<file path="src/rtl/ctrl_types_pkg.sv">
// Shared types for the cache controller stage.
// Operation codes and controller FSM states.
package ctrl_types_pkg;

  typedef enum logic [2:0] {
    OP_NOOP   = 3'd0,
    OP_READ   = 3'd1,
    OP_UPSERT = 3'd2,
    OP_DELETE = 3'd3
  } operation_e;

  typedef enum logic [1:0] {
    CTRL_ST_IDLE,
    CTRL_ST_LOOKUP,
    CTRL_ST_EXECUTE,
    CTRL_ST_DONE
  } ctrl_state_e;

endpackage

</file>
<file path="src/rtl/cache_store.sv">
// Fully-associative key/value array with parallel match,
// lowest-free search, one write port and one invalidate port.
module cache_store
  import ctrl_types_pkg::*;
#(
  parameter int KEY_W = 61,
  parameter int VAL_W = 128,
  parameter int N     = 8,
  localparam int IDX_W = $clog2(N)
) (
  input  logic             clk,
  input  logic             rst,
  input  logic [KEY_W-1:0] key,
  output logic             hit,
  output logic [IDX_W-1:0] hit_idx,
  output logic             any_free,
  output logic [IDX_W-1:0] free_idx,
  input  logic [IDX_W-1:0] rd_idx,
  output logic [VAL_W-1:0] rd_value,
  input  logic             we,
  input  logic [IDX_W-1:0] wr_idx,
  input  logic [KEY_W-1:0] wr_key,
  input  logic [VAL_W-1:0] wr_value,
  input  logic             inv,
  input  logic [IDX_W-1:0] inv_idx,
  output logic [IDX_W:0]   occupancy
);

  logic [N-1:0]     valid;
  logic [KEY_W-1:0] keys [N];
  logic [VAL_W-1:0] vals [N];

  always_ff @(posedge clk) begin
    if (rst) begin
      valid <= '0;
    end else begin
      if (we)  valid[wr_idx]  <= 1'b1;
      if (inv) valid[inv_idx] <= 1'b0;
    end
  end

  // Contents need no reset: valid bits gate them.
  always_ff @(posedge clk) begin
    if (we) begin
      keys[wr_idx] <= wr_key;
      vals[wr_idx] <= wr_value;
    end
  end

  always_comb begin
    hit      = 1'b0;
    hit_idx  = '0;
    any_free = 1'b0;
    free_idx = '0;
    for (int i = N - 1; i >= 0; i--) begin
      if (!valid[i]) begin
        any_free = 1'b1;
        free_idx = IDX_W'(i);
      end
      if (valid[i] && keys[i] == key) begin
        hit     = 1'b1;
        hit_idx = IDX_W'(i);
      end
    end
  end

  always_comb begin
    occupancy = '0;
    for (int i = 0; i < N; i++) begin
      occupancy = occupancy
                + {{IDX_W{1'b0}}, valid[i]};
    end
  end

  assign rd_value = vals[rd_idx];

endmodule

</file>
<file path="src/rtl/cache_ctrl.sv">
// Key/value cache controller: IDLE -> LOOKUP -> EXECUTE -> DONE,
// with round-robin eviction when the store is full.
module cache_ctrl
  import ctrl_types_pkg::*;
#(
  parameter int ARCHITECTURE = 64,
  parameter int NUM_ENTRIES  = 8,
  localparam int KEY_WIDTH   = ARCHITECTURE - 3,
  localparam int VALUE_WIDTH = 2 * ARCHITECTURE,
  localparam int IDX_W       = $clog2(NUM_ENTRIES)
) (
  input  logic                   clk,
  input  logic                   rst,
  input  logic                   valid_in,
  input  logic [2:0]             operation_in,
  input  logic [KEY_WIDTH-1:0]   key_in,
  input  logic [VALUE_WIDTH-1:0] value_in,
  output logic                   ready_out,
  output logic                   done_out,
  output logic                   op_succ_out,
  output logic [VALUE_WIDTH-1:0] result_out,
  output logic [IDX_W:0]         occupancy_out
);

  ctrl_state_e state, state_n;

  logic [2:0]             op_q;
  logic [KEY_WIDTH-1:0]   key_q;
  logic [VALUE_WIDTH-1:0] val_q;

  logic             hit_q, any_free_q;
  logic [IDX_W-1:0] hit_idx_q, free_idx_q;
  logic [IDX_W-1:0] victim_q;

  logic                   succ_q;
  logic [VALUE_WIDTH-1:0] result_q;

  logic             hit, any_free;
  logic [IDX_W-1:0] hit_idx, free_idx;
  logic [VALUE_WIDTH-1:0] rd_value;

  logic             we, inv, evict;
  logic [IDX_W-1:0] wr_idx;
  logic             exec_succ;
  logic [VALUE_WIDTH-1:0] exec_result;

  cache_store #(
    .KEY_W (KEY_WIDTH),
    .VAL_W (VALUE_WIDTH),
    .N     (NUM_ENTRIES)
  ) u_store (
    .clk       (clk),
    .rst       (rst),
    .key       (key_q),
    .hit       (hit),
    .hit_idx   (hit_idx),
    .any_free  (any_free),
    .free_idx  (free_idx),
    .rd_idx    (hit_idx_q),
    .rd_value  (rd_value),
    .we        (we),
    .wr_idx    (wr_idx),
    .wr_key    (key_q),
    .wr_value  (val_q),
    .inv       (inv),
    .inv_idx   (hit_idx_q),
    .occupancy (occupancy_out)
  );

  always_ff @(posedge clk) begin
    if (rst) state <= CTRL_ST_IDLE;
    else     state <= state_n;
  end

  always_comb begin
    state_n     = state;
    ready_out   = 1'b0;
    done_out    = 1'b0;
    op_succ_out = 1'b0;
    result_out  = '0;
    unique case (state)
      CTRL_ST_IDLE: begin
        ready_out = 1'b1;
        if (valid_in) state_n = CTRL_ST_LOOKUP;
      end
      CTRL_ST_LOOKUP:  state_n = CTRL_ST_EXECUTE;
      CTRL_ST_EXECUTE: state_n = CTRL_ST_DONE;
      CTRL_ST_DONE: begin
        done_out    = 1'b1;
        op_succ_out = succ_q;
        result_out  = result_q;
        state_n     = CTRL_ST_IDLE;
      end
      default: state_n = CTRL_ST_IDLE;
    endcase
  end

  always_ff @(posedge clk) begin
    if (state == CTRL_ST_IDLE && valid_in) begin
      op_q  <= operation_in;
      key_q <= key_in;
      val_q <= value_in;
    end
  end

  always_ff @(posedge clk) begin
    if (state == CTRL_ST_LOOKUP) begin
      hit_q      <= hit;
      hit_idx_q  <= hit_idx;
      any_free_q <= any_free;
      free_idx_q <= free_idx;
    end
  end

  // Store side effects exist only during EXECUTE.
  always_comb begin
    we          = 1'b0;
    inv         = 1'b0;
    evict       = 1'b0;
    wr_idx      = free_idx_q;
    exec_succ   = 1'b0;
    exec_result = '0;
    if (state == CTRL_ST_EXECUTE) begin
      unique case (1'b1)
        (op_q == OP_READ): begin
          exec_succ = hit_q;
          if (hit_q) exec_result = rd_value;
        end
        (op_q == OP_UPSERT): begin
          we        = 1'b1;
          exec_succ = 1'b1;
          if (hit_q) begin
            wr_idx = hit_idx_q;
          end else if (!any_free_q) begin
            wr_idx = victim_q;
            evict  = 1'b1;
          end
        end
        (op_q == OP_DELETE): begin
          inv       = hit_q;
          exec_succ = hit_q;
        end
        default: ;
      endcase
    end
  end

  always_ff @(posedge clk) begin
    if (rst) begin
      victim_q <= '0;
      succ_q   <= 1'b0;
      result_q <= '0;
    end else if (state == CTRL_ST_EXECUTE) begin
      succ_q   <= exec_succ;
      result_q <= exec_result;
      if (evict) victim_q <= victim_q + IDX_W'(1);
    end
  end

endmodule

</file>
<file path="config.mk">
export PLATFORM = asap7
export DESIGN_NAME = cache_ctrl
export DESIGN_NICKNAME = d
export VERILOG_FILES = /design/src/rtl/ctrl_types_pkg.sv /design/src/rtl/cache_store.sv /design/src/rtl/cache_ctrl.sv
export SDC_FILE = /design/constraint.sdc
export NUM_CORES = 2
export LEC_CHECK = 0
export ABC_AREA = 1
export CORE_MARGIN = 1
export CORE_UTILIZATION = 30
export CORNER = BC
export CTS_CLUSTER_DIAMETER = 40
export CTS_CLUSTER_SIZE = 20
export DETAILED_ROUTE_END_ITERATION = 7
export DONT_BUFFER_PORTS = 1
export PLACE_DENSITY = 0.51
export SKIP_CTS_REPAIR_TIMING = 1
export SYNTH_ARGS = -nofsm -noshare
export SYNTH_HDL_FRONTEND = slang
export SYNTH_SLANG_ARGS = --single-unit
</file>
<file path="constraint.sdc">
# times in ps, capacitances in fF
create_clock -name clk -period 400 [get_ports clk]
set_clock_uncertainty 20 [all_clocks]
set_input_delay 80 -clock clk [delete_from_list [all_inputs] [get_ports clk]]
set_output_delay 80 -clock clk [all_outputs]
set_load 0.5 [all_outputs]
</file>
==> flow_summary.html <==
<table>
<tr><th>Metric</th><th>Value</th></tr>
<tr><th colspan="2">Drt</th></tr>
<tr><td>Iter 0 DRT Violations</td><td>1565</td></tr>
<tr><td>Number of nets with antenna violations after detailed routing</td><td>0</td></tr>
<tr><td>Routed M3 length</td><td>17.0 mm</td></tr>
<tr><td>Wire length the detailed router placed on M2</td><td>14.8 mm</td></tr>
<tr><td>DRC Markers</td><td>0</td></tr>
<tr><td>Routed length on M4</td><td>2.54 mm</td></tr>
<tr><td>Vias per cell</td><td>7.65</td></tr>
<tr><td>Final routed wire length divided by cell count</td><td>3.12 µm</td></tr>
<tr><td>DRT Pass-1 Iters</td><td>4</td></tr>
<tr><td>Vias post-DR</td><td>85950</td></tr>
<tr><td>Routed WL</td><td>35.1 mm</td></tr>
<tr><th colspan="2">Timing</th></tr>
<tr><td>Rel. slew slack</td><td>3.78%</td></tr>
<tr><td>Setup ws final</td><td>-86.3 ps</td></tr>
<tr><td>Setup-failing EPs final</td><td>4</td></tr>
<tr><td>Count of pins over their slew limit</td><td>0</td></tr>
<tr><td>Period minus WS final</td><td>486 ps</td></tr>
<tr><td>RSZ-0062 raised after global routing</td><td>yes</td></tr>
<tr><td>Share of the clock period used by the worst path after layout</td><td>122%</td></tr>
<tr><td>Transition time at the pin with the least slew margin</td><td>308 ps</td></tr>
<tr><td>Highest attainable clock frequency</td><td>2060 MHz</td></tr>
<tr><td>Final-report hold violation count</td><td>0</td></tr>
<tr><td>Setup TNS</td><td>-332 ps</td></tr>
<tr><th colspan="2">Critical path</th></tr>
<tr><td>Crit path cell chain</td><td>XOR2x2 &gt; FAx1 &gt; INVx1 &gt; FAx1 &gt; FAx1 &gt; BUFx3 &gt; BUFx6f &gt; XOR2x2</td></tr>
<tr><td>Kind of capture point of the worst setup path</td><td>primary output</td></tr>
<tr><td>Worst path most repeated cell</td><td>FAx1_ASAP7_75t_R</td></tr>
<tr><td>Path depth of the worst reg2reg path</td><td>14</td></tr>
<tr><td>Type of element launching the critical path</td><td>flop</td></tr>
<tr><td>Crit path max-delay cell type</td><td>FAx1_ASAP7_75t_R</td></tr>
<tr><td>Crit path largest cell delay</td><td>49 ps</td></tr>
<tr><td>Endpoint of the worst register-to-register path</td><td>u_store.vals[3][31]$_DFFE_PP_</td></tr>
<tr><td>Max FO, Critical Path</td><td>2</td></tr>
<tr><td>Critical R2R Launch</td><td>state[1]$_SDFFE_PP0P_</td></tr>
<tr><td>Data required time at the worst endpoint</td><td>300 ps</td></tr>
<tr><td>Critical path data arrival time</td><td>386 ps</td></tr>
<tr><td>Worst reg-to-reg setup slack</td><td>19 ps</td></tr>
<tr><td>Worst Path Class, Setup</td><td>flop to primary output</td></tr>
<tr><th colspan="2">Floorplanning</th></tr>
<tr><td>Die boundary height</td><td>66.8 µm</td></tr>
<tr><td>Overall die area</td><td>0.00446 mm²</td></tr>
<tr><td>Standard-cell rows</td><td>239</td></tr>
<tr><td>Top Ports</td><td>330</td></tr>
<tr><td>Chip Width</td><td>66.8 µm</td></tr>
<tr><td>Starting density of the core</td><td>30.1%</td></tr>
<tr><td>Placeable Area</td><td>0.00417 mm²</td></tr>
<tr><th colspan="2">Final layout</th></tr>
<tr><td>Number of nets in the layout</td><td>10703</td></tr>
<tr><td>Antenna diode instance count</td><td>0</td></tr>
<tr><td>Fraction of final layout cells sized beyond drive strength 1</td><td>25.7%</td></tr>
<tr><td>Core utilization of the finished layout</td><td>32.3%</td></tr>
<tr><td>Area growth from synthesis to layout</td><td>7.12%</td></tr>
<tr><th colspan="2">Place</th></tr>
<tr><td>Count of buffers from port buffering</td><td>0</td></tr>
<tr><td>Final HPWL from detailed placement</td><td>23.9 mm</td></tr>
<tr><td>Weighted congestion at the end of routability-driven global placement</td><td>0.603</td></tr>
<tr><td>Worst slack at placement</td><td>19.1 ps</td></tr>
<tr><th colspan="2">Yosys</th></tr>
<tr><td>Unique cell type count in the Yosys netlist</td><td>39</td></tr>
<tr><td>Top_reg_cell synth</td><td>DFFHQNx1_ASAP7_75t_R</td></tr>
<tr><td>Share of synthesized flip-flops with an asynchronous set or reset</td><td>0%</td></tr>
<tr><td>Post-synthesis sequential area ratio</td><td>43.0%</td></tr>
<tr><td>Syn Nets</td><td>10422</td></tr>
<tr><td>Post-Synthesis Mean Instance Area</td><td>0.123 µm²</td></tr>
<tr><td>Register bit count reported by yosys</td><td>1854</td></tr>
<tr><td>Total number of yosys warnings</td><td>1</td></tr>
<tr><td>Post-Syn Instances</td><td>10224</td></tr>
<tr><td>Cell area after technology mapping</td><td>0.00126 mm²</td></tr>
<tr><th colspan="2">Global route</th></tr>
<tr><td>Maximum number of pins on one net before global-route repair</td><td>112</td></tr>
<tr><td>Number of global-route vias before repair</td><td>72249</td></tr>
<tr><td>Global router's overall resource usage</td><td>8.95%</td></tr>
<tr><td>First-pass GRT wire length</td><td>48.4 mm</td></tr>
<tr><td>Total congestion overflow</td><td>0</td></tr>
<tr><th colspan="2">Hold path</th></tr>
<tr><td>Cell count of the worst hold path</td><td>5</td></tr>
<tr><td>Classification of the worst-slack hold path</td><td>primary input to flop</td></tr>
<tr><td>Min-Delay Startpoint</td><td>key_in[20]</td></tr>
<tr><td>Hold Path Sink</td><td>key_q[20]$_DFFE_PP_</td></tr>
<tr><th colspan="2">Clocking</th></tr>
<tr><td>Number of buffers created by CTS</td><td>106</td></tr>
<tr><td>Clock sink count</td><td>1854</td></tr>
<tr><td>Clock network latency to the later pin of the worst-skew pair</td><td>105 ps</td></tr>
<tr><td>Clock H-tree levels</td><td>3</td></tr>
<tr><td>Clock transition at the registers of the reported paths</td><td>13 ps</td></tr>
<tr><td>Root buffer selected by CTS</td><td>BUFx16f_ASAP7_75t_R</td></tr>
<tr><td>CTS Buffer Depth</td><td>4</td></tr>
<tr><td>TritonCTS clock tree</td><td>built</td></tr>
<tr><th colspan="2">Power</th></tr>
<tr><td>Power density normalized to cell area</td><td>13400 mW/mm²</td></tr>
<tr><td>Combinational power share</td><td>19.4%</td></tr>
<tr><td>Internal power contribution</td><td>13200 µW</td></tr>
<tr><td>Worst IR Drop VDD</td><td>5.80 mV</td></tr>
<tr><td>Sequential share of power</td><td>47.6%</td></tr>
<tr><td>Part of the power in the clock network</td><td>33.0%</td></tr>
<tr><td>Leakage power</td><td>0.941 µW</td></tr>
<tr><td>Switching power total</td><td>4850 µW</td></tr>
<tr><td>Switching power as a share of total power</td><td>26.8%</td></tr>
<tr><th colspan="2">Run status</th></tr>
<tr><td>Violated checks</td><td>negative setup slack</td></tr>
<tr><td>Result of the run</td><td>finished with violations</td></tr>
<tr><th colspan="2">Run</th></tr>
<tr><td>Maximum Capacitance Violations</td><td>0</td></tr>
</table>
## power by group through the flow
stage	sequential [µW]	clock, µW	combinational, µW
after global placement	8850	0	3230
final	8600	5980	3510
after CTS	8610	6050	3260
after detailed placement	8850	0	3240
after floorplan	8590	0	2900
after global routing	8630	6250	3660
## state kept, by name (all words and copies together) (netlist names)
register and count:
any_free_q 1, free_idx_q 3, hit_idx_q 3, hit_q 1
key_q 61, op_q 3, result_q 128, state 2
succ_q 1, u_store.keys 488, u_store.valid 8, u_store.vals 1024
val_q 128, victim_q 3
## cells in the mapped netlist, types with 135 or more instances
| master | count | area share, % |
|---|---|---|
| DFFHQNx1_ASAP7_75t_R | 1854 | 43 |
| AO21x1_ASAP7_75t_R | 1689 | 12 |
| NOR2x1_ASAP7_75t_R | 1481 | 10 |
| INVx1_ASAP7_75t_R | 1279 | 4.4 |
| OA21x2_ASAP7_75t_R | 805 | 6.5 |
| NAND2x1_ASAP7_75t_R | 732 | 5.1 |
| BUFx2_ASAP7_75t_R | 724 | 4.2 |
| AND2x2_ASAP7_75t_R | 414 | 2.9 |
| AND3x1_ASAP7_75t_R | 223 | 1.6 |
| OR4x1_ASAP7_75t_R | 149 | 1.2 |
| AOI21x1_ASAP7_75t_R | 137 | 1.3 |
| OA211x2_ASAP7_75t_R | 135 | 1.3 |
## worst max-delay path by stage
stage	from	endpoint	slack, ps	cells past startpoint
6_report	u_store.valid[0]$_SDFF_PP0_	occupancy_out[1]	-86	8
5_1_grt	u_store.valid[0]$_SDFF_PP0_	occupancy_out[1]	-114	8
4_1_cts	u_store.valid[4]$_SDFF_PP0_	occupancy_out[3]	-121	8
3_5_place_dp	u_store.valid[4]$_SDFF_PP0_	occupancy_out[3]	19	8
3_3_place_gp	u_store.valid[4]$_SDFF_PP0_	occupancy_out[0]	14	6
2_1_floorplan	u_store.valid[1]$_SDFF_PP0_	occupancy_out[2]	73	7
## worst max-delay path, delay by kind of cell, from the launching register on
kind	cells	cell delay, ps
XOR/XNOR	2	53
adder cells (fa/ha/maj)	3	128
flip-flops	1	42
buffers and inverters	3	54
## area by class of cell
class	instances	area [µm²]
clock buffers	116	46.0
clock inverters	3	0.627
fillers	18894	2830
inverters	1282	56.2
multi-input cells	6236	597
flip-flops and latches	1854	541
well taps	719	21.0
repair buffers	1025	86.4
## through the flow
stage / instance area (µm²) / hold WS, ps / total power (µW) / instances
final: 1350 / 6.34 / 18100 / 11235
after global routing: 1350 / -0.158 / 18500 / 11235
after CTS: 1300 / -71.7 / 17900 / 10540
after detailed placement: 1250 / 20.2 / 12100 / 10421
after global placement: 1250 / 19.9 / 12100 / 10421
after floorplan: 1260 / 17.4 / 11500 / 10224
## layout by cell type, fill, tap and decap left out, types with 98 or more instances in the layout
cell,count
AO21x1_ASAP7_75t_R,1689
OR4x1_ASAP7_75t_R,149
AND3x1_ASAP7_75t_R,220
BUFx2_ASAP7_75t_R,695
NOR2x1_ASAP7_75t_R,1479
OA21x2_ASAP7_75t_R,805
INVx1_ASAP7_75t_R,1276
AND2x2_ASAP7_75t_R,411
NAND2x1_ASAP7_75t_R,731
BUFx3_ASAP7_75t_R,245
OA211x2_ASAP7_75t_R,135
DFFHQNx1_ASAP7_75t_R,1851
AOI21x1_ASAP7_75t_R,137
AOI22x1_ASAP7_75t_R,115
BUFx24_ASAP7_75t_R,98
## cell families (layout without fill, tap and decap cells)
group	after synthesis	count (layout)	synth area share (%)
buffers and inverters	2135	2426	9.66
and+or+nand+nor	3066	3067	21.7
adders and majority gates	3	3	0.0487
xor gates and xnor gates	168	168	2.14
DFF	1854	1854	43.0
AOI/OAI and AO/OA	2998	2998	23.5
## layer usage
layer	vias to the layer above	part of all wire, %	global-route usage (%)
M1	33071	-	-
M2	48526	42	21.7
M3	3883	49	18.5
M4	470	7.2	1.95
M5	0	1.9	1.23
M6	0	0	0.0109
M7	-	0	0
(Power assumes the default switching activity.)
